===== src/rtl/conv_cmd_ctrl.sv =====
// Byte-stream command controller: streams payloads into NUM_MEM memories and starts/awaits NUM_CONV layers.
// Define CONV_CTRL_TIMEOUT_EN to abort stalled write commands after TIMEOUT_CYC idle cycles.
//
// state         | meaning
// --------------+-----------------------------------------------------------
// ST_OP         | idle, waiting for an opcode byte
// ST_SEL        | waiting for the memory select byte
// ST_LEN_L      | waiting for payload length, low byte
// ST_LEN_H      | waiting for payload length, high byte; length is validated
// ST_DATA       | streaming payload bytes to the selected memory
// ST_CONV_START | start pulse on the selected layer is visible
// ST_CONV_WAIT  | waiting for the selected layer's done
module conv_cmd_ctrl #(
  parameter int unsigned NUM_MEM      = 7,
  parameter int unsigned NUM_CONV     = 3,
  parameter int unsigned ADDR_W       = 16,
  parameter logic [7:0]  OP_WRITE     = 8'h19,
  parameter logic [7:0]  OP_CONV_BASE = 8'h20,
  parameter int unsigned TIMEOUT_CYC  = 1024
) (
  input  logic                clk,
  input  logic                reset,
  input  logic                in_valid,
  input  logic [7:0]          in_data,
  output logic                in_ready,
  output logic [NUM_MEM-1:0]  mem_we,
  output logic [ADDR_W-1:0]   mem_addr,
  output logic [7:0]          mem_data,
  output logic [NUM_CONV-1:0] conv_start,
  input  logic [NUM_CONV-1:0] conv_done,
  output logic                busy,
  output logic                err,
  output logic [1:0]          err_code,
  output logic [ADDR_W:0]     bytes_written
);

  localparam int SEL_W = (NUM_MEM > 1) ? $clog2(NUM_MEM) : 1;
  localparam int LAY_W = (NUM_CONV > 1) ? $clog2(NUM_CONV) : 1;
  localparam logic [16:0]   MAX_LEN = 17'(1) << ADDR_W;
  localparam logic [ADDR_W:0] BW_ONE = 1;

  typedef enum logic [2:0] {
    ST_OP, ST_SEL, ST_LEN_L, ST_LEN_H, ST_DATA, ST_CONV_START, ST_CONV_WAIT
  } state_t;

  state_t              state_q, state_d;
  logic [SEL_W-1:0]    sel_q, sel_d;
  logic [15:0]         len_q, len_d;
  logic [LAY_W-1:0]    layer_q, layer_d;
  logic [ADDR_W:0]     bw_q, bw_d;
  logic [NUM_MEM-1:0]  mem_we_q, mem_we_d;
  logic [ADDR_W-1:0]   mem_addr_q, mem_addr_d;
  logic [7:0]          mem_data_q, mem_data_d;
  logic [NUM_CONV-1:0] conv_start_q, conv_start_d;
  logic                in_ready_q, in_ready_d;
  logic                busy_q, busy_d;
  logic                err_q, err_d;
  logic [1:0]          err_code_q, err_code_d;

`ifdef CONV_CTRL_TIMEOUT_EN
  localparam int IDLE_W = $clog2(TIMEOUT_CYC + 1);
  localparam logic [IDLE_W-1:0] IDLE_ONE = 1;
  logic [IDLE_W-1:0] idle_q, idle_d;
`endif

  logic             accept;
  logic [7:0]       conv_idx;
  logic             conv_hit;
  logic [LAY_W-1:0] conv_layer;
  logic [16:0]      len_full;
  logic [ADDR_W:0]  bw_next;

  assign accept     = in_valid && in_ready_q;
  assign conv_idx   = in_data - OP_CONV_BASE;
  assign conv_hit   = (conv_idx >= 8'd1) && (32'(conv_idx) <= NUM_CONV);
  assign conv_layer = LAY_W'(conv_idx - 8'd1);
  assign len_full   = {1'b0, in_data, len_q[7:0]};
  assign bw_next    = bw_q + BW_ONE;

  always_comb begin
    state_d      = state_q;
    sel_d        = sel_q;
    len_d        = len_q;
    layer_d      = layer_q;
    bw_d         = bw_q;
    mem_we_d     = '0;
    mem_addr_d   = mem_addr_q;
    mem_data_d   = mem_data_q;
    conv_start_d = '0;
    err_d        = err_q;
    err_code_d   = err_code_q;
    case (state_q)
      ST_OP: if (accept) begin
        if (in_data == OP_WRITE) begin
          state_d = ST_SEL;
        end else if (conv_hit) begin
          state_d                  = ST_CONV_START;
          layer_d                  = conv_layer;
          conv_start_d[conv_layer] = 1'b1;
        end else begin
          err_d      = 1'b1;
          err_code_d = 2'd1;
        end
      end
      ST_SEL: if (accept) begin
        if (32'(in_data) < NUM_MEM) begin
          sel_d   = in_data[SEL_W-1:0];
          state_d = ST_LEN_L;
        end else begin
          err_d      = 1'b1;
          err_code_d = 2'd2;
          state_d    = ST_OP;
        end
      end
      ST_LEN_L: if (accept) begin
        len_d[7:0] = in_data;
        state_d    = ST_LEN_H;
      end
      ST_LEN_H: if (accept) begin
        len_d[15:8] = in_data;
        if (len_full == 17'd0) begin
          bw_d    = '0;
          state_d = ST_OP;
        end else if (len_full > MAX_LEN) begin
          err_d      = 1'b1;
          err_code_d = 2'd3;
          state_d    = ST_OP;
        end else begin
          bw_d    = '0;
          state_d = ST_DATA;
        end
      end
      // bw_q doubles as the write address; the length check keeps it inside ADDR_W bits
      ST_DATA: if (accept) begin
        mem_we_d[sel_q] = 1'b1;
        mem_addr_d      = bw_q[ADDR_W-1:0];
        mem_data_d      = in_data;
        bw_d            = bw_next;
        if (17'(bw_next) == {1'b0, len_q}) state_d = ST_OP;
      end
      ST_CONV_START: state_d = ST_CONV_WAIT;
      ST_CONV_WAIT:  if (conv_done[layer_q]) state_d = ST_OP;
      default:       state_d = ST_OP;
    endcase

`ifdef CONV_CTRL_TIMEOUT_EN
    idle_d = '0;
    if (!accept && (state_q inside {ST_SEL, ST_LEN_L, ST_LEN_H, ST_DATA})) begin
      idle_d = idle_q + IDLE_ONE;
      if (32'(idle_d) >= TIMEOUT_CYC) begin
        idle_d     = '0;
        state_d    = ST_OP;
        err_d      = 1'b1;
        err_code_d = 2'd3;
      end
    end
`endif

    in_ready_d = !(state_d inside {ST_CONV_START, ST_CONV_WAIT});
    busy_d     = (state_d != ST_OP);
  end

  always_ff @(posedge clk or negedge reset) begin
    if (!reset) begin
      state_q      <= ST_OP;
      sel_q        <= '0;
      len_q        <= '0;
      layer_q      <= '0;
      bw_q         <= '0;
      mem_we_q     <= '0;
      mem_addr_q   <= '0;
      mem_data_q   <= '0;
      conv_start_q <= '0;
      in_ready_q   <= 1'b1;
      busy_q       <= 1'b0;
      err_q        <= 1'b0;
      err_code_q   <= '0;
`ifdef CONV_CTRL_TIMEOUT_EN
      idle_q       <= '0;
`endif
    end else begin
      state_q      <= state_d;
      sel_q        <= sel_d;
      len_q        <= len_d;
      layer_q      <= layer_d;
      bw_q         <= bw_d;
      mem_we_q     <= mem_we_d;
      mem_addr_q   <= mem_addr_d;
      mem_data_q   <= mem_data_d;
      conv_start_q <= conv_start_d;
      in_ready_q   <= in_ready_d;
      busy_q       <= busy_d;
      err_q        <= err_d;
      err_code_q   <= err_code_d;
`ifdef CONV_CTRL_TIMEOUT_EN
      idle_q       <= idle_d;
`endif
    end
  end

  assign in_ready      = in_ready_q;
  assign mem_we        = mem_we_q;
  assign mem_addr      = mem_addr_q;
  assign mem_data      = mem_data_q;
  assign conv_start    = conv_start_q;
  assign busy          = busy_q;
  assign err           = err_q;
  assign err_code      = err_code_q;
  assign bytes_written = bw_q;

endmodule


===== config.mk =====
export PLATFORM = asap7
export DESIGN_NAME = conv_cmd_ctrl
export DESIGN_NICKNAME = d
export VERILOG_FILES = /design/src/rtl/conv_cmd_ctrl.sv
export SDC_FILE = /design/constraint.sdc
export NUM_CORES = 1
export LEC_CHECK = 0
export BUFFER_PORTS_ARGS = -buffer_cell BUFx2_ASAP7_75t_R
export CORE_MARGIN = 1.5
export CORE_UTILIZATION = 52
export CORNER = TC
export DETAILED_ROUTE_END_ITERATION = 12
export GPL_TIMING_DRIVEN = 1
export PLACE_DENSITY = 0.78
export SLEW_MARGIN = 20
export SYNTH_ARGS = -nofsm -noshare
export SYNTH_HDL_FRONTEND = slang
export SYNTH_SLANG_ARGS = --single-unit

===== constraint.sdc =====
# times in ps, capacitances in fF
create_clock -name clk -period 330 [get_ports clk]
set_input_delay 49.5 -clock clk [delete_from_list [all_inputs] [get_ports clk]]
set_output_delay 49.5 -clock clk [all_outputs]
set_load 10 [all_outputs]

### After elaboration in Yosys (flattened, before gate mapping)

Cells that the tools add are included.

* add/sub/neg operators: 3
* $mul: 0
* divide/modulo/power cells: 0
* magnitude comparators: 9
* equality and inequality tests: 20
* shift-type cells: 0
* mux-type cells: 48
* bitwise logic cells: 1
* reduce and logical (&&, ||, !) cells: 18

Operators with widths (number)
* 2-to-1 mux 17 bit: 4
* 2-to-1 mux 3 bit: 15
* case mux 17 bit (2 select lines): 1
* case mux 3 bit (7 select lines): 1
* 2-to-1 mux 2 bit: 9
* != test 2 bit, second input constant: 9
* adder 17 x 1 -> 17 bit, second input constant: 1
* == test 17 x 16 -> 1 bit: 1
* > comparator 16 x 17 -> 1 bit, second input constant: 1
* zero test 17 bit: 1
* == test 3 bit, second input constant: 5
* 2-to-1 mux 7 bit: 2
* 2-to-1 mux 1 bit: 11
* AND reduction 9 bit: 1
* == test 8 x 5 -> 1 bit, second input constant: 1
* greater-or-equal comparator 8 x 1 -> 1 bit, second input constant: 1
* <= comparator 8 x 2 -> 1 bit, second input constant: 1
* less-than comparator 8 x 3 -> 1 bit, second input constant: 1
* AND reduction 4 bit: 2
* subtractor 8 x 6 -> 8 bit, second input constant: 1
* == test 3 x 2 -> 1 bit, second input constant: 2
* less-than comparator 2 x 3 -> 1 bit, second input constant: 2
* case mux 2 bit (3 select lines): 1
* AND reduction 2 bit: 3
* other kinds (17): 22

* register bits: 80
* latch bits: 0
* bits in writable memories: 0
* ROM bits: 0
* bits of input ports: 14
* memories kept: 0

### Logic depth before layout (Yosys ltp)

Gate-level depths: netlist of the first run.

* depth after elaboration: 10
* gate-level depth with buffers: 9

### Worst setup path after synthesis of the first run

Ideal clock, no wire load.

* path kind: reg-to-reg
* start point: register in_ready_q, in the netlist in_ready
* end point: register bw_q[5], in the netlist bytes_written[5]
* library setup time: 8.4 ps
* arrival: 332.4 ps
* required time: 321.6 ps
* setup slack: -10.8 ps
* cell stages (with the launch flop): 9
* buffers on the path: 2
* period minus slack after synthesis: 340.8 ps
* cells stage by stage: DFFASRHQNx1 INVx1 NAND2x1 OR4x1 BUFx2 AND2x2 BUFx2 AO21x1 OA21x2

* longest elaborated chain between the ends: 3
* elaborated cells on any way between the ends: 4
* those cells by class: eq/ne: 2; reduce/logical: 2

RTL lines
* from (decl): RTL line 55 `logic in_ready_q, in_ready_d;`
* from (signal assigned): RTL line 191 `in_ready_q <= in_ready_d;`
* logical AND 1 bit *: RTL line 73 `assign accept = in_valid && in_ready_q;`
* != test 2 bit (no line)
* AND reduction 4 bit (no line) *
* to (signal assigned): RTL line 186 `bw_q <= bw_d;`
* to (decl): RTL line 50 `logic [ADDR_W:0] bw_q, bw_d;`

Every way passes the cells marked *; elsewhere a longest branch is shown, timed or not.
A chain may end at the register's enable or synchronous reset.

### Worst setup path after layout of the first run

* start point: register bw_q[0], in the netlist bytes_written[0]
* end point: register busy_q, in the netlist busy

* longest elaborated chain between the ends: 6

RTL lines
* adder 17 x 1 -> 17 bit: RTL line 78 `assign bw_next = bw_q + BW_ONE;`
* == test 17 x 16 -> 1 bit: RTL line 139 `if (17'(bw_next) == {1'b0, len_q}) state_d = ST_OP;`
* 2-to-1 mux 3 bit: RTL line 139
* 2-to-1 mux 3 bit: RTL line 134 `ST_DATA: if (accept) begin`
* case mux 3 bit (7 select lines): RTL line 92 `case (state_q)`
* nonzero test 3 bit: RTL line 160 `busy_d = (state_d != ST_OP);`
* net busy_d: RTL line 56 `logic busy_q, busy_d;`
* to (signal assigned): RTL line 192 `busy_q <= busy_d;`
* to (decl): RTL line 56

The timed path passes the listed nets, and every way through them passes these cells.

==> results of run 1 <==
[state kept, by name, indices dropped and copies added (netlist names), 2 cells and up]
name           count
mem_we             7
mem_data           8
state_q            3
layer_q            2
bytes_written     17
len_q             16
err_code           2
sel_q              3
mem_addr          16
conv_start         3
[how the worst max path moves through the flow]
stage                 end  cells past startpoint  slack (ps)             start
6_report             busy                      9          -7  bytes_written[0]
5_1_grt              busy                      9         -11  bytes_written[0]
4_1_cts              busy                      8          -3  bytes_written[3]
3_5_place_dp         busy                      8          -1  bytes_written[0]
3_3_place_gp   state_q[2]                      8           7  bytes_written[0]
2_1_floorplan        busy                      8          -7  bytes_written[1]
[power by group through the flow]
stage	clock network (mW)	registers (mW)	logic (mW)
3_5_place_dp	0	0.448	0.752
4_1_cts	0.184	0.440	0.755
2_1_floorplan	0	0.441	0.620
3_3_place_gp	0	0.446	0.746
5_1_grt	0.193	0.446	0.781
6_report	0.183	0.440	0.753
[stage by stage]
step / utilization [%] / hold WS (ps)
detailed placement: 63.0 / 56.3
global route: 65.6 / 4.26
CTS: 65.1 / 4.75
finish: 65.6 / 6.99
global placement: 63.0 / 55.9
floorplan: - / 22.8
[final cells by class]
| cell class | count | area (µm²) |
|---|---|---|
| Multi-Input combinational cell | 260 | 27.6 |
| Clock buffer | 9 | 0.919 |
| Timing Repair Buffer | 107 | 8.49 |
| Sequential cell | 80 | 30.3 |
| Fill cell | 607 | 40.8 |
| Tie cell | 80 | 3.50 |
| Inverter | 75 | 3.30 |
| Tap cell | 80 | 2.33 |
| Clock inverter | 7 | 1.20 |
[cell usage in the layout (no fill, tap or decap), drive strengths merged]
cell type / netlist / routed
BUF: 25 / 116
DFFASRHQN: 80 / 80
TIEHI: 1 / 80
INV: 75 / 80
OA21: 36 / 36
NAND2: 34 / 34
AO21: 32 / 32
AND3: 24 / 24
XNOR2: 22 / 22
NOR2: 12 / 12
OR3: 12 / 12
OR4: 10 / 10
OR2: 10 / 10
AO32: 9 / 9
AOI21: 8 / 8
OA211: 7 / 7
AND2: 7 / 7
OAI21: 7 / 7
AND4: 6 / 6
OR5: 5 / 5
AND5: 5 / 5
NOR3: 4 / 4
OAI22: 3 / 3
AO22: 2 / 2
OA22: 2 / 2
CKINVDC: 0 / 2
AOI22: 1 / 1
XOR2: 1 / 1
AO31: 1 / 1
[worst register-to-register path: stages, from the launching register on]
cell	delay, ps
DFFASRHQNx1_ASAP7_75t_R	66
OR5x1_ASAP7_75t_R	61
BUFx6f_ASAP7_75t_R	26
BUFx3_ASAP7_75t_R	22
NOR3x2_ASAP7_75t_R	15
XNOR2x2_ASAP7_75t_R	38
AO21x1_ASAP7_75t_R	23
AND5x2_ASAP7_75t_R	29
AO31x2_ASAP7_75t_R	24
NAND2x1_ASAP7_75t_R	14
[routing by layer]
| metal | GRT usage, % | wire length [µm] |
|---|---|---|
| M4 | 1.86 | 165 |
| M7 | 0 | 0 |
| M6 | 0 | 0 |
| M2 | 20.4 | 469 |
| M5 | 2.85 | 45 |
| M3 | 16.5 | 650 |
[cells by family after synthesis]
| group | after synthesis |
|---|---|
| and+or+nand+nor | 129 |
| buffers and inverters | 100 |
| AOI/OAI and AO/OA | 108 |
| xor gates and xnor gates | 23 |
| DFF | 80 |
| other | 1 |
[repair_timing]
item / in CTS / in global routing
cloned: 0 / 0
setup endpoints to repair: 2 / 2
pin swaps: 4 / 7
setup buffers: 1 / 3
hold buffers: 3 / 0
gates resized for setup: 0 / 2
hold endpoints to repair: 11 / 0
==> summary.md, run 1 <==
| Metric | Value |
|---|---|
| Result of the run | finished with violations |
| Violations in the final reports | negative setup slack |
| Drt wl/cell | 1.91 µm |
| Switching power total | 0.648 mW |
| GPL Wtd Cong | between 0.5 and 0.6 |
| # clock sinks | 80 |
| All-layer global routing usage | roughly 8.5% |
| Cell Count, Final, Fillers Out | 698 |
| Clock Path Buffers | 2 |
| Final design instance area without fill | 77.6 µm² |
| Sequential cell fraction of total power | 32.0% |
| Final critical-path required period | 337 ps |
| Kind of launch point of the worst setup path | register |
| Number of detailed-route iterations in the first pass | 4 |
| Effective utilization at floorplan | ~53% |
| DRC marker count from the first detailed-route iteration | roughly 170 |
| Setup repair after global routing missed its margin | true |
| Final slew viol count | 0 |
| Max-slew headroom at the worst pin | a little under three quarters |
| DRC violation count after routing | 0 |
| Minimum setup slack after placement | -1.14 ps |
| Peak supply drop | roughly 10 mV |
| Maximum operating frequency | ~3000 MHz |
| Category of cells accounting for the largest share of critical-path delay | simple AND/OR/NAND/NOR gates |
| Final total negative setup slack | -10.4 ps |
| Ratio of routed vias to standard cells | 6.73 |
| Critical-path cell with the highest stage delay | DFFASRHQNx1_ASAP7_75t_R |
| Crit end category | register |
| Maximum number of pins on one net before global-route repair | 41 |
| TritonCTS clock tree | built |
| Worst hold-check path type | input pin to asynchronous set/reset pin |
| Post-synthesis cell type with the largest combined area | DFFASRHQNx1_ASAP7_75t_R |
| Startpoint of the worst-slack reg-to-reg timing path | bytes_written[0] |
| Capturing point of the worst reg2reg path | busy |
| CP max FO | 7 |
| Internal power | between 0.7 and 0.8 mW |
| Clock tree root driver cell | BUFx4_ASAP7_75t_R |
| Area share of the largest cell type after synthesis | 48.3% |
| Inserted Clock Buffers | 9 |
| Crit Path Category | register to register |
| Clock-pin transition on the worst setup and hold timing paths | between 20 and 30 ps |
| Total Wirelength | between 1 and 1.5 mm |
| Slew of the pin with the lowest slew margin | roughly 90 ps |
| Sequential-to-total area share from yosys stat | roughly half |
| Buffers on Ports | 69 |
| Fraction of the mapped netlist area in adder cells | 0% |
| Mean Syn Cell Area | between 0.1 and 0.15 µm² |
| N_diodes | 0 |
| Number of maximum-capacitance constraint violations | 0 |
| Number of placed I/O pins | 70 |
| Crit path cell chain | OR5x1 -> BUFx6f -> BUFx3 -> NOR3x2 -> XNOR2x2 -> AO21x1 -> AND5x2 -> AO31x2 -> NAND2x1 |
| Half-perimeter wire length after detailed placement | approximately 1000 µm |
| Netlist area before placement | 62.8 µm² |
| Primary flip-flop cell chosen by synthesis mapping | DFFASRHQNx1_ASAP7_75t_R |
| Most instantiated cells after synthesis | 80 x DFFASRHQNx1_ASAP7_75t_R, 75 x INVx1_ASAP7_75t_R, 36 x OA21x2_ASAP7_75t_R |
| Delay of the slowest cell on the worst path | between 60 and 70 ps |
| Final WS setup | -6.88 ps |
| Floorplan core area | around 120 µm² |
| Combinational share of power | 54.7% |
| Post-place instance area | around 75 µm² |
| Compound-Gate Fraction of Synth Area | around 18% |
| Proportion of synthesized flip-flops having asynchronous set or reset | 100% |
| Via count of the first global-routing pass | 4324 |
| Power per cell area | between 15000 and 20000 mW/mm² |
| H-tree level count | 3 |
| Dominant combinational cell family by area after synthesis | simple AND/OR/NAND/NOR gates |
| Arrival time of the worst setup path | 385 ps |
| Final nets | roughly 630 |
| Final-report hold violation count | 0 |
| Site Rows | 40 |
| Clock tree skew after final layout | 5.08 ps |
| R2R depth | 9 |
| Cells taking the most area after synthesis | DFFASRHQNx1_ASAP7_75t_R 48%, OA21x2_ASAP7_75t_R 5.8%, XNOR2x2_ASAP7_75t_R 5.4% |
| Part of the power in the clock network | a little over an eighth |
| Gate count of the mapped netlist | 441 |
| Area growth from synthesis to final layout | 23.6% |
| Static Leakage | 58.3 nW |
| Number of library cell types mapped by synthesis | 30 |
| Worst path required time | between 300 and 400 ps |
| Setup slack of the worst register-to-register path | -7 ps |
| Power after layout | about 1.4 mW |
| Xor and xnor fraction of the mapped netlist area | 5.90% |
| Die height | around 14 µm |
| Dominant cell by count in the synthesized netlist | DFFASRHQNx1_ASAP7_75t_R |
| First-pass GRT wire length | roughly 2.2 mm |
| Simple-gate share of the synthesized area | between 10% and 20% |
| DR vias | 4697 |
| Count of antenna-violating nets left after detailed routing | 0 |
| DIE WIDTH | between 10 and 15 µm |
| Number of synthesized register bits | 80 |
| Synth warnings | 1 |
| Switching fraction of total power | ~47% |
| Buffer and inverter count on the worst path | 2 |
| Placed cell count | about 680 |
| Die Footprint | about 200 µm² |
| Final clock period utilization by the worst path | 102% |
| GRT Residual Overflow | 0 |
| Source-to-sink clock delay at the later pin of the worst-skew pair | about 66 ps |
| Share of cells above drive strength 1 | between 30% and 40% |
| Final Setup Violations | 2 |
Power figures use the tool's default switching activity.
==> run 2, diff against run 1 <==
--- a/config.mk
+++ b/config.mk
@@ -6,12 +6,15 @@
 export NUM_CORES = 1
 export LEC_CHECK = 0
 export BUFFER_PORTS_ARGS = -buffer_cell BUFx2_ASAP7_75t_R
+export CELL_PAD_IN_SITES_DETAIL_PLACEMENT = 0
+export CELL_PAD_IN_SITES_GLOBAL_PLACEMENT = 1
 export CORE_MARGIN = 1.5
-export CORE_UTILIZATION = 52
+export CORE_UTILIZATION = 42
 export CORNER = TC
 export DETAILED_ROUTE_END_ITERATION = 12
 export GPL_TIMING_DRIVEN = 1
-export PLACE_DENSITY = 0.78
+export MAX_ROUTING_LAYER = M5
+export PLACE_DENSITY_LB_ADDON = 0.1
 export SLEW_MARGIN = 20
 export SYNTH_ARGS = -nofsm -noshare
 export SYNTH_HDL_FRONTEND = slang
==> run 2 against run 1 <==
Effect of this change: the flow still finishes with violations (negative setup slack); setup slack better by 4.2 ps; critical path depth down 1; highest routed layer unchanged; power down 0.34%.
==> summary.md, run 2 (synthesized netlist as in run 1, its figures left out) <==
| Metric | Value |
|---|---|
| Result of the run | finished with violations |
| Violations in the final reports | negative setup slack |
| Total Wirelength | 1.42 mm |
| Source-to-sink clock delay at the later pin of the worst-skew pair | 64 ps |
| Crit path cell chain | OR5x1 -> BUFx6f -> OR4x1 -> XNOR2x1 -> NAND2x1 -> AND5x1 -> AO31x2 -> NAND2x1 |
| First-pass GRT wire length | between 2 and 2.5 mm |
| Via count of the first global-routing pass | ~4400 |
| GPL Wtd Cong | between 0.6 and 0.7 |
| Routed wire length on M4 | 123 µm |
| CP max FO | 6 |
| All-layer global routing usage | approximately a tenth |
| Peak supply drop | roughly 3.7 mV |
| Number of detailed-route iterations in the first pass | 4 |
| Final critical-path required period | 333 ps |
| Drt wl/cell | 2.02 µm |
| Worst hold slack across all endpoints | between 9 and 10 ps |
| Crit Path Category | register to register |
| M2 Wirelength | between 500 and 600 µm |
| Switching power total | 0.626 mW |
| Setup repair after global routing missed its margin | true |
| Maximum number of pins on one net before global-route repair | 34 |
| Internal power | ~0.75 mW |
| Sequential cell fraction of total power | 32.1% |
| Power after layout | around 1.4 mW |
| Power per cell area | 17800 mW/mm² |
| Combinational share of power | a little under three fifths |
| Largest register FFs | 17 |
| Final nets | ~630 |
| Final clock period utilization by the worst path | 101% |
| Clock tree skew after final layout | roughly 4.2 ps |
| Die Footprint | 232 µm² |
| Final Setup Violations | 2 |
| Worst hold-check path type | input pin to register |
| Effective utilization at floorplan | 43.3% |
| Number of maximum-capacitance constraint violations | 0 |
| Number of placed I/O pins | 70 |
| Maximum operating frequency | 3010 MHz |
| N_diodes | 0 |
| Final-report hold violation count | 0 |
| Critical-path cell with the highest stage delay | DFFASRHQNx1_ASAP7_75t_R |
| Clock tree root driver cell | BUFx4_ASAP7_75t_R |
| Kind of launch point of the worst setup path | register |
| Switching fraction of total power | a little under half |
| Die height | 15.2 µm |
| Half-perimeter wire length after detailed placement | ~1.1 mm |
| Final WS setup | -2.64 ps |
| DRC marker count from the first detailed-route iteration | 95 |
| Clock Path Buffers | 2 |
| DRC violation count after routing | 0 |
| DIE WIDTH | about 15 µm |
| Area growth from synthesis to final layout | 22.6% |
| Most used cells in the layout excluding fill and tap cells | 80 x DFFASRHQNx1_ASAP7_75t_R, 80 x TIEHIx1_ASAP7_75t_R, 74 x INVx1_ASAP7_75t_R |
| GRT Residual Overflow | 0 |
| Slew of the pin with the lowest slew margin | between 100 and 150 ps |
| # clock sinks | 80 |
| Category of cells accounting for the largest share of critical-path delay | simple AND/OR/NAND/NOR gates |
| Ratio of routed vias to standard cells | approximately 6.5 |
| Worst path required time | 390 ps |
| Site Rows | 44 |
| Clock-pin transition on the worst setup and hold timing paths | 24 ps |
| Crit end category | register |
| Top layer used by detailed routing | M5 |
| Top cell by count, worst path | NAND2x1_ASAP7_75t_R |
| Static Leakage | between 50 and 60 nW |
| Part of the power in the clock network | around an eighth |
| Count of antenna-violating nets left after detailed routing | 0 |
| Arrival time of the worst setup path | around 390 ps |
| Inserted Clock Buffers | 9 |
| DR vias | approximately 4600 |
| H-tree level count | 3 |
| Floorplan core area | between 100 and 150 µm² |
| Buffer and inverter count on the worst path | 1 |
| M3 wire len | roughly 670 µm |
| Buffers on Ports | 69 |
| Share of cells above drive strength 1 | roughly a third |
| Max-slew headroom at the worst pin | between 60% and 70% |
| TritonCTS clock tree | built |
| Final slew viol count | 0 |
| Delay of the slowest cell on the worst path | around 63 ps |
run 2: cell types whose count changed in the layout (fill, tap and decap cells not counted), moves of 2 or more:
cell | previous run | this run
INVx6_ASAP7_75t_R | 3 | 0
BUFx6f_ASAP7_75t_R | 3 | 1
BUFx3_ASAP7_75t_R | 32 | 37
BUFx10_ASAP7_75t_R | 0 | 2
run 2: layer usage:
layer,up-vias,global-route usage [%]
M5,0,2.99
M1,1731,-
M4,48,2.33
M2,2540,17.7
M3,252,14.6
M6,0,-
M7,-,-
run 2: worst paths after layout:
path / start / to / slack, ps / depth (start not counted)
min reg2reg: err / err / 56 / 1
min in group asynchronous: reset / len_q[11] / 12 / 2
max in group asynchronous: reset / state_q[2] / 212 / 3
min: in_data[1] / conv_start[2] / 9 / 2
max: bytes_written[4] / state_q[2] / -3 / 8
max reg2reg: bytes_written[4] / state_q[2] / -3 / 8
run 2: through the flow:
stage	util (%)	instances	area, µm²	setup slack (ps)	setup TNS (ps)
floorplan	-	520	66.3	-6.89	-13.8
global placement	51.8	687	75.1	0.191	0
detailed placement	51.8	687	75.1	-3.64	-7.21
CTS	53.0	704	76.9	-0.980	-1.80
global route	53.1	705	77.0	-11.5	-21.4
finish	53.1	705	77.0	-2.64	-4.73
run 2: area by class of cell:
| cell class | instances | area [µm²] |
|---|---|---|
| flip-flops and latches | 80 | 30.3 |
| fillers | 793 | 68.0 |
| well taps | 88 | 2.57 |
| multi-input cells | 260 | 27.3 |
| clock buffers | 12 | 1.40 |
| inverters | 75 | 3.30 |
| clock inverters | 2 | 0.160 |
| repair buffers | 108 | 8.49 |
| tie cells | 80 | 3.50 |
run 2: timing repair:
| action | CTS | global route |
|---|---|---|
| pin swaps | 3 | 3 |
| endpoints found under the setup margin | 2 | 3 |
| setup buffers | 2 | 1 |
| gates resized for setup | 0 | 1 |
| hold buffers | 1 | 0 |
| hold endpoints to repair | 16 | 0 |
run 2: power by group through the flow:
stage                     sequential (mW)  combinational [mW]  clock (mW)
after global placement              0.448               0.753           0
after CTS                           0.441               0.759       0.179
after global routing                0.446               0.786       0.188
final                               0.440               0.754       0.177
after floorplan                     0.441               0.620           0
after detailed placement            0.449               0.756           0
==> run 3, diff against run 2 <==
--- a/config.mk
+++ b/config.mk
@@ -9,13 +9,12 @@
 export CELL_PAD_IN_SITES_DETAIL_PLACEMENT = 0
 export CELL_PAD_IN_SITES_GLOBAL_PLACEMENT = 1
 export CORE_MARGIN = 1.5
-export CORE_UTILIZATION = 42
+export CORE_UTILIZATION = 50
 export CORNER = TC
 export DETAILED_ROUTE_END_ITERATION = 12
 export GPL_TIMING_DRIVEN = 1
 export MAX_ROUTING_LAYER = M5
 export PLACE_DENSITY_LB_ADDON = 0.1
-export SLEW_MARGIN = 20
 export SYNTH_ARGS = -nofsm -noshare
 export SYNTH_HDL_FRONTEND = slang
 export SYNTH_SLANG_ARGS = --single-unit
==> constraint.sdc (replaced) <==
# times in ps, capacitances in fF
create_clock -name clk -period 395 [get_ports clk]
set_input_delay 59.25 -clock clk [delete_from_list [all_inputs] [get_ports clk]]
set_output_delay 59.25 -clock clk [all_outputs]
set_load 10 [all_outputs]
==> run 3 against run 2 <==
Effect of this change: the run now ends clean; clock power decreased by 13%; clock-buffer cell count decreased by 3; setup slack improved by 38 ps; first-iteration DRC count increased by 32%; sequential share of layout area increased by 0.93 points; critical path depth unchanged; flip-flop and latch count unchanged; sequential power decreased by 15%; clock skew increased by 0.80 ps; die area decreased by 13%.
==> summary.md, run 3 (synthesized netlist as in run 1, its figures left out) <==
| Metric | Value |
|---|---|
| Combinational share of power | a little over half |
| First-pass GRT wire length | around 2.1 mm |
| N_diodes | 0 |
| Via count of the first global-routing pass | between 4000 and 5000 |
| GRT Residual Overflow | 0 |
| Maximum operating frequency | approximately 2800 MHz |
| Clock tree skew after final layout | approximately 5.0 ps |
| Clock tree root driver cell | BUFx4_ASAP7_75t_R |
| Worst hold-check path type | input pin to asynchronous set/reset pin |
| Delay of the slowest cell on the worst path | about 80 ps |
| Final clock period utilization by the worst path | around 91% |
| Total of fill cells in the finished design | between 700 and 800 |
| Most used cells in the layout excluding fill and tap cells | 80 x DFFASRHQNx1_ASAP7_75t_R, 80 x TIEHIx1_ASAP7_75t_R, 75 x INVx1_ASAP7_75t_R |
| Die height | ~14 µm |
| Arrival time of the worst setup path | ~420 ps |
| Final-report hold violation count | 0 |
| Kind of launch point of the worst setup path | register |
| Clock-pin transition on the worst setup and hold timing paths | 29 ps |
| Final critical-path required period | 360 ps |
| Worst path required time | roughly 460 ps |
| Half-perimeter wire length after detailed placement | 979 µm |
| Crit end category | register |
| Switching fraction of total power | 47.4% |
| Die Footprint | 202 µm² |
| Critical-path cell with the highest stage delay | OR5x1_ASAP7_75t_R |
| Worst hold slack across all endpoints | between 10 and 15 ps |
| Post-place instance area | approximately 73 µm² |
| Floorplan core area | between 100 and 150 µm² |
| Buffer and inverter count on the worst path | 1 |
| Number of placed I/O pins | 70 |
| DIE WIDTH | around 14 µm |
| Crit path cell chain | OR5x1 -> BUFx3 -> OR5x1 -> OAI21x1 -> OA22x2 -> AND5x1 -> AO31x2 -> NAND2x1 |
| Largest register FFs | 17 |
| Peak supply drop | 7.56 mV |
| Minimum setup slack after placement | 39.4 ps |
| Final total negative setup slack | 0 ps |
| Crit Path Category | register to register |
| Final nets | 602 |
| Part of the power in the clock network | ~14% |
| Top cell by count, worst path | OR5x1_ASAP7_75t_R |
| Cells resized by post-CTS repair | 0 |
| Maximum number of pins on one net before global-route repair | 46 |
| Max-slew headroom at the worst pin | 53.6% |
| # clock sinks | 80 |
| Buffers on Ports | slightly below 70 |
| Final Setup Violations | 0 |
| Share of cells above drive strength 1 | 30.9% |
| Post-CTS setup-driven buffer insertion count | 0 |
| Static Leakage | 53.4 nW |
| Power per cell area | ~15000 mW/mm² |
| Final slew viol count | 0 |
| Switching power total | approximately 0.54 mW |
| Final design instance area without fill | 75.2 µm² |
| Number of hold buffers added after cts | 1 |
| Count of antenna-violating nets left after detailed routing | 0 |
| Ratio of routed vias to standard cells | about 6.7 |
| GPL Wtd Cong | 0.600 |
| DR vias | approximately 4500 |
| Area growth from synthesis to final layout | 19.8% |
| Drt wl/cell | about 2 µm |
| CP max FO | 9 |
| Cell Count, Final, Fillers Out | slightly below 700 |
| Power after layout | between 1 and 1.5 mW |
| Source-to-sink clock delay at the later pin of the worst-skew pair | 67 ps |
| Placed cell count | 658 |
| Sequential cell fraction of total power | about a third |
| Category of cells accounting for the largest share of critical-path delay | simple AND/OR/NAND/NOR gates |
| H-tree level count | 3 |
| Slew of the pin with the lowest slew margin | 149 ps |
| TritonCTS clock tree | built |
| Final standard cell utilization of the core | about three fifths |
| Clock Path Buffers | 2 |
| Number of maximum-capacitance constraint violations | 0 |
| Internal power | 0.599 mW |
| Result of the run | complete, no violations |
| Inserted Clock Buffers | 9 |
| DRC marker count from the first detailed-route iteration | 125 |
| Site Rows | just over 40 |
| Number of detailed-route iterations in the first pass | 4 |
| Final WS setup | between 30 and 40 ps |
| DRC violation count after routing | 0 |
| All-layer global routing usage | around 11% |
| Total Wirelength | around 1.3 mm |
| Setup repair after global routing missed its margin | false |
| Effective utilization at floorplan | 50.8% |
-- run 3: cell count changes in the layout (fill, tap and decap cells not counted), sizes merged --
cell / before / now
BUF: 120 / 91
CKINVDC: 0 / 3
INV: 77 / 79
-- run 3: final timing paths --
check	start	end	slack [ps]	cells after the start
max	bytes_written[0]	busy	35	8
max reg2reg	bytes_written[0]	busy	35	8
min reg2reg	err	err	55	1
min	reset	state_q[1]	12	2
min in group clk	in_data[6]	len_q[14]	20	2
max in group asynchronous	reset	bytes_written[16]	269	3
-- run 3: final cells by class --
class                           count  area, µm²  share of cell area (%)
Tie cell                           80       3.50                    4.65
Multi-Input combinational cell    260       27.3                    36.2
Clock inverter                      7       1.40                    1.86
Clock buffer                        9      0.919                    1.22
Tap cell                           82       2.39                    3.18
Timing Repair Buffer               82       6.15                    8.18
Inverter                           75       3.28                    4.36
Sequential cell                    80       30.3                    40.3
-- run 3: worst register-to-register path: cells and delay by family (launching register included) --
kind,cells,stage delay (ps)
buffers and inverters,1,38
AOI/OAI and AO/OA,3,60
and+or+nand+nor,4,183
DFF,1,76
-- run 3: power by group through the flow --
stage	Clock [mW]	Sequential, mW	Combinational [mW]
global route	0.164	0.379	0.634
detailed placement	0	0.381	0.611
finish	0.154	0.374	0.610
floorplan	0	0.368	0.517
global placement	0	0.380	0.608
CTS	0.156	0.375	0.613
-- run 3: routing by layer --
layer	wire length, µm	global-route usage, %	up-vias
M2	525	20.3	2561
M4	125	2.09	47
M3	616	15.5	239
M6	0	-	0
M1	-	-	1682
M7	0	-	-
M5	52	3.29	0
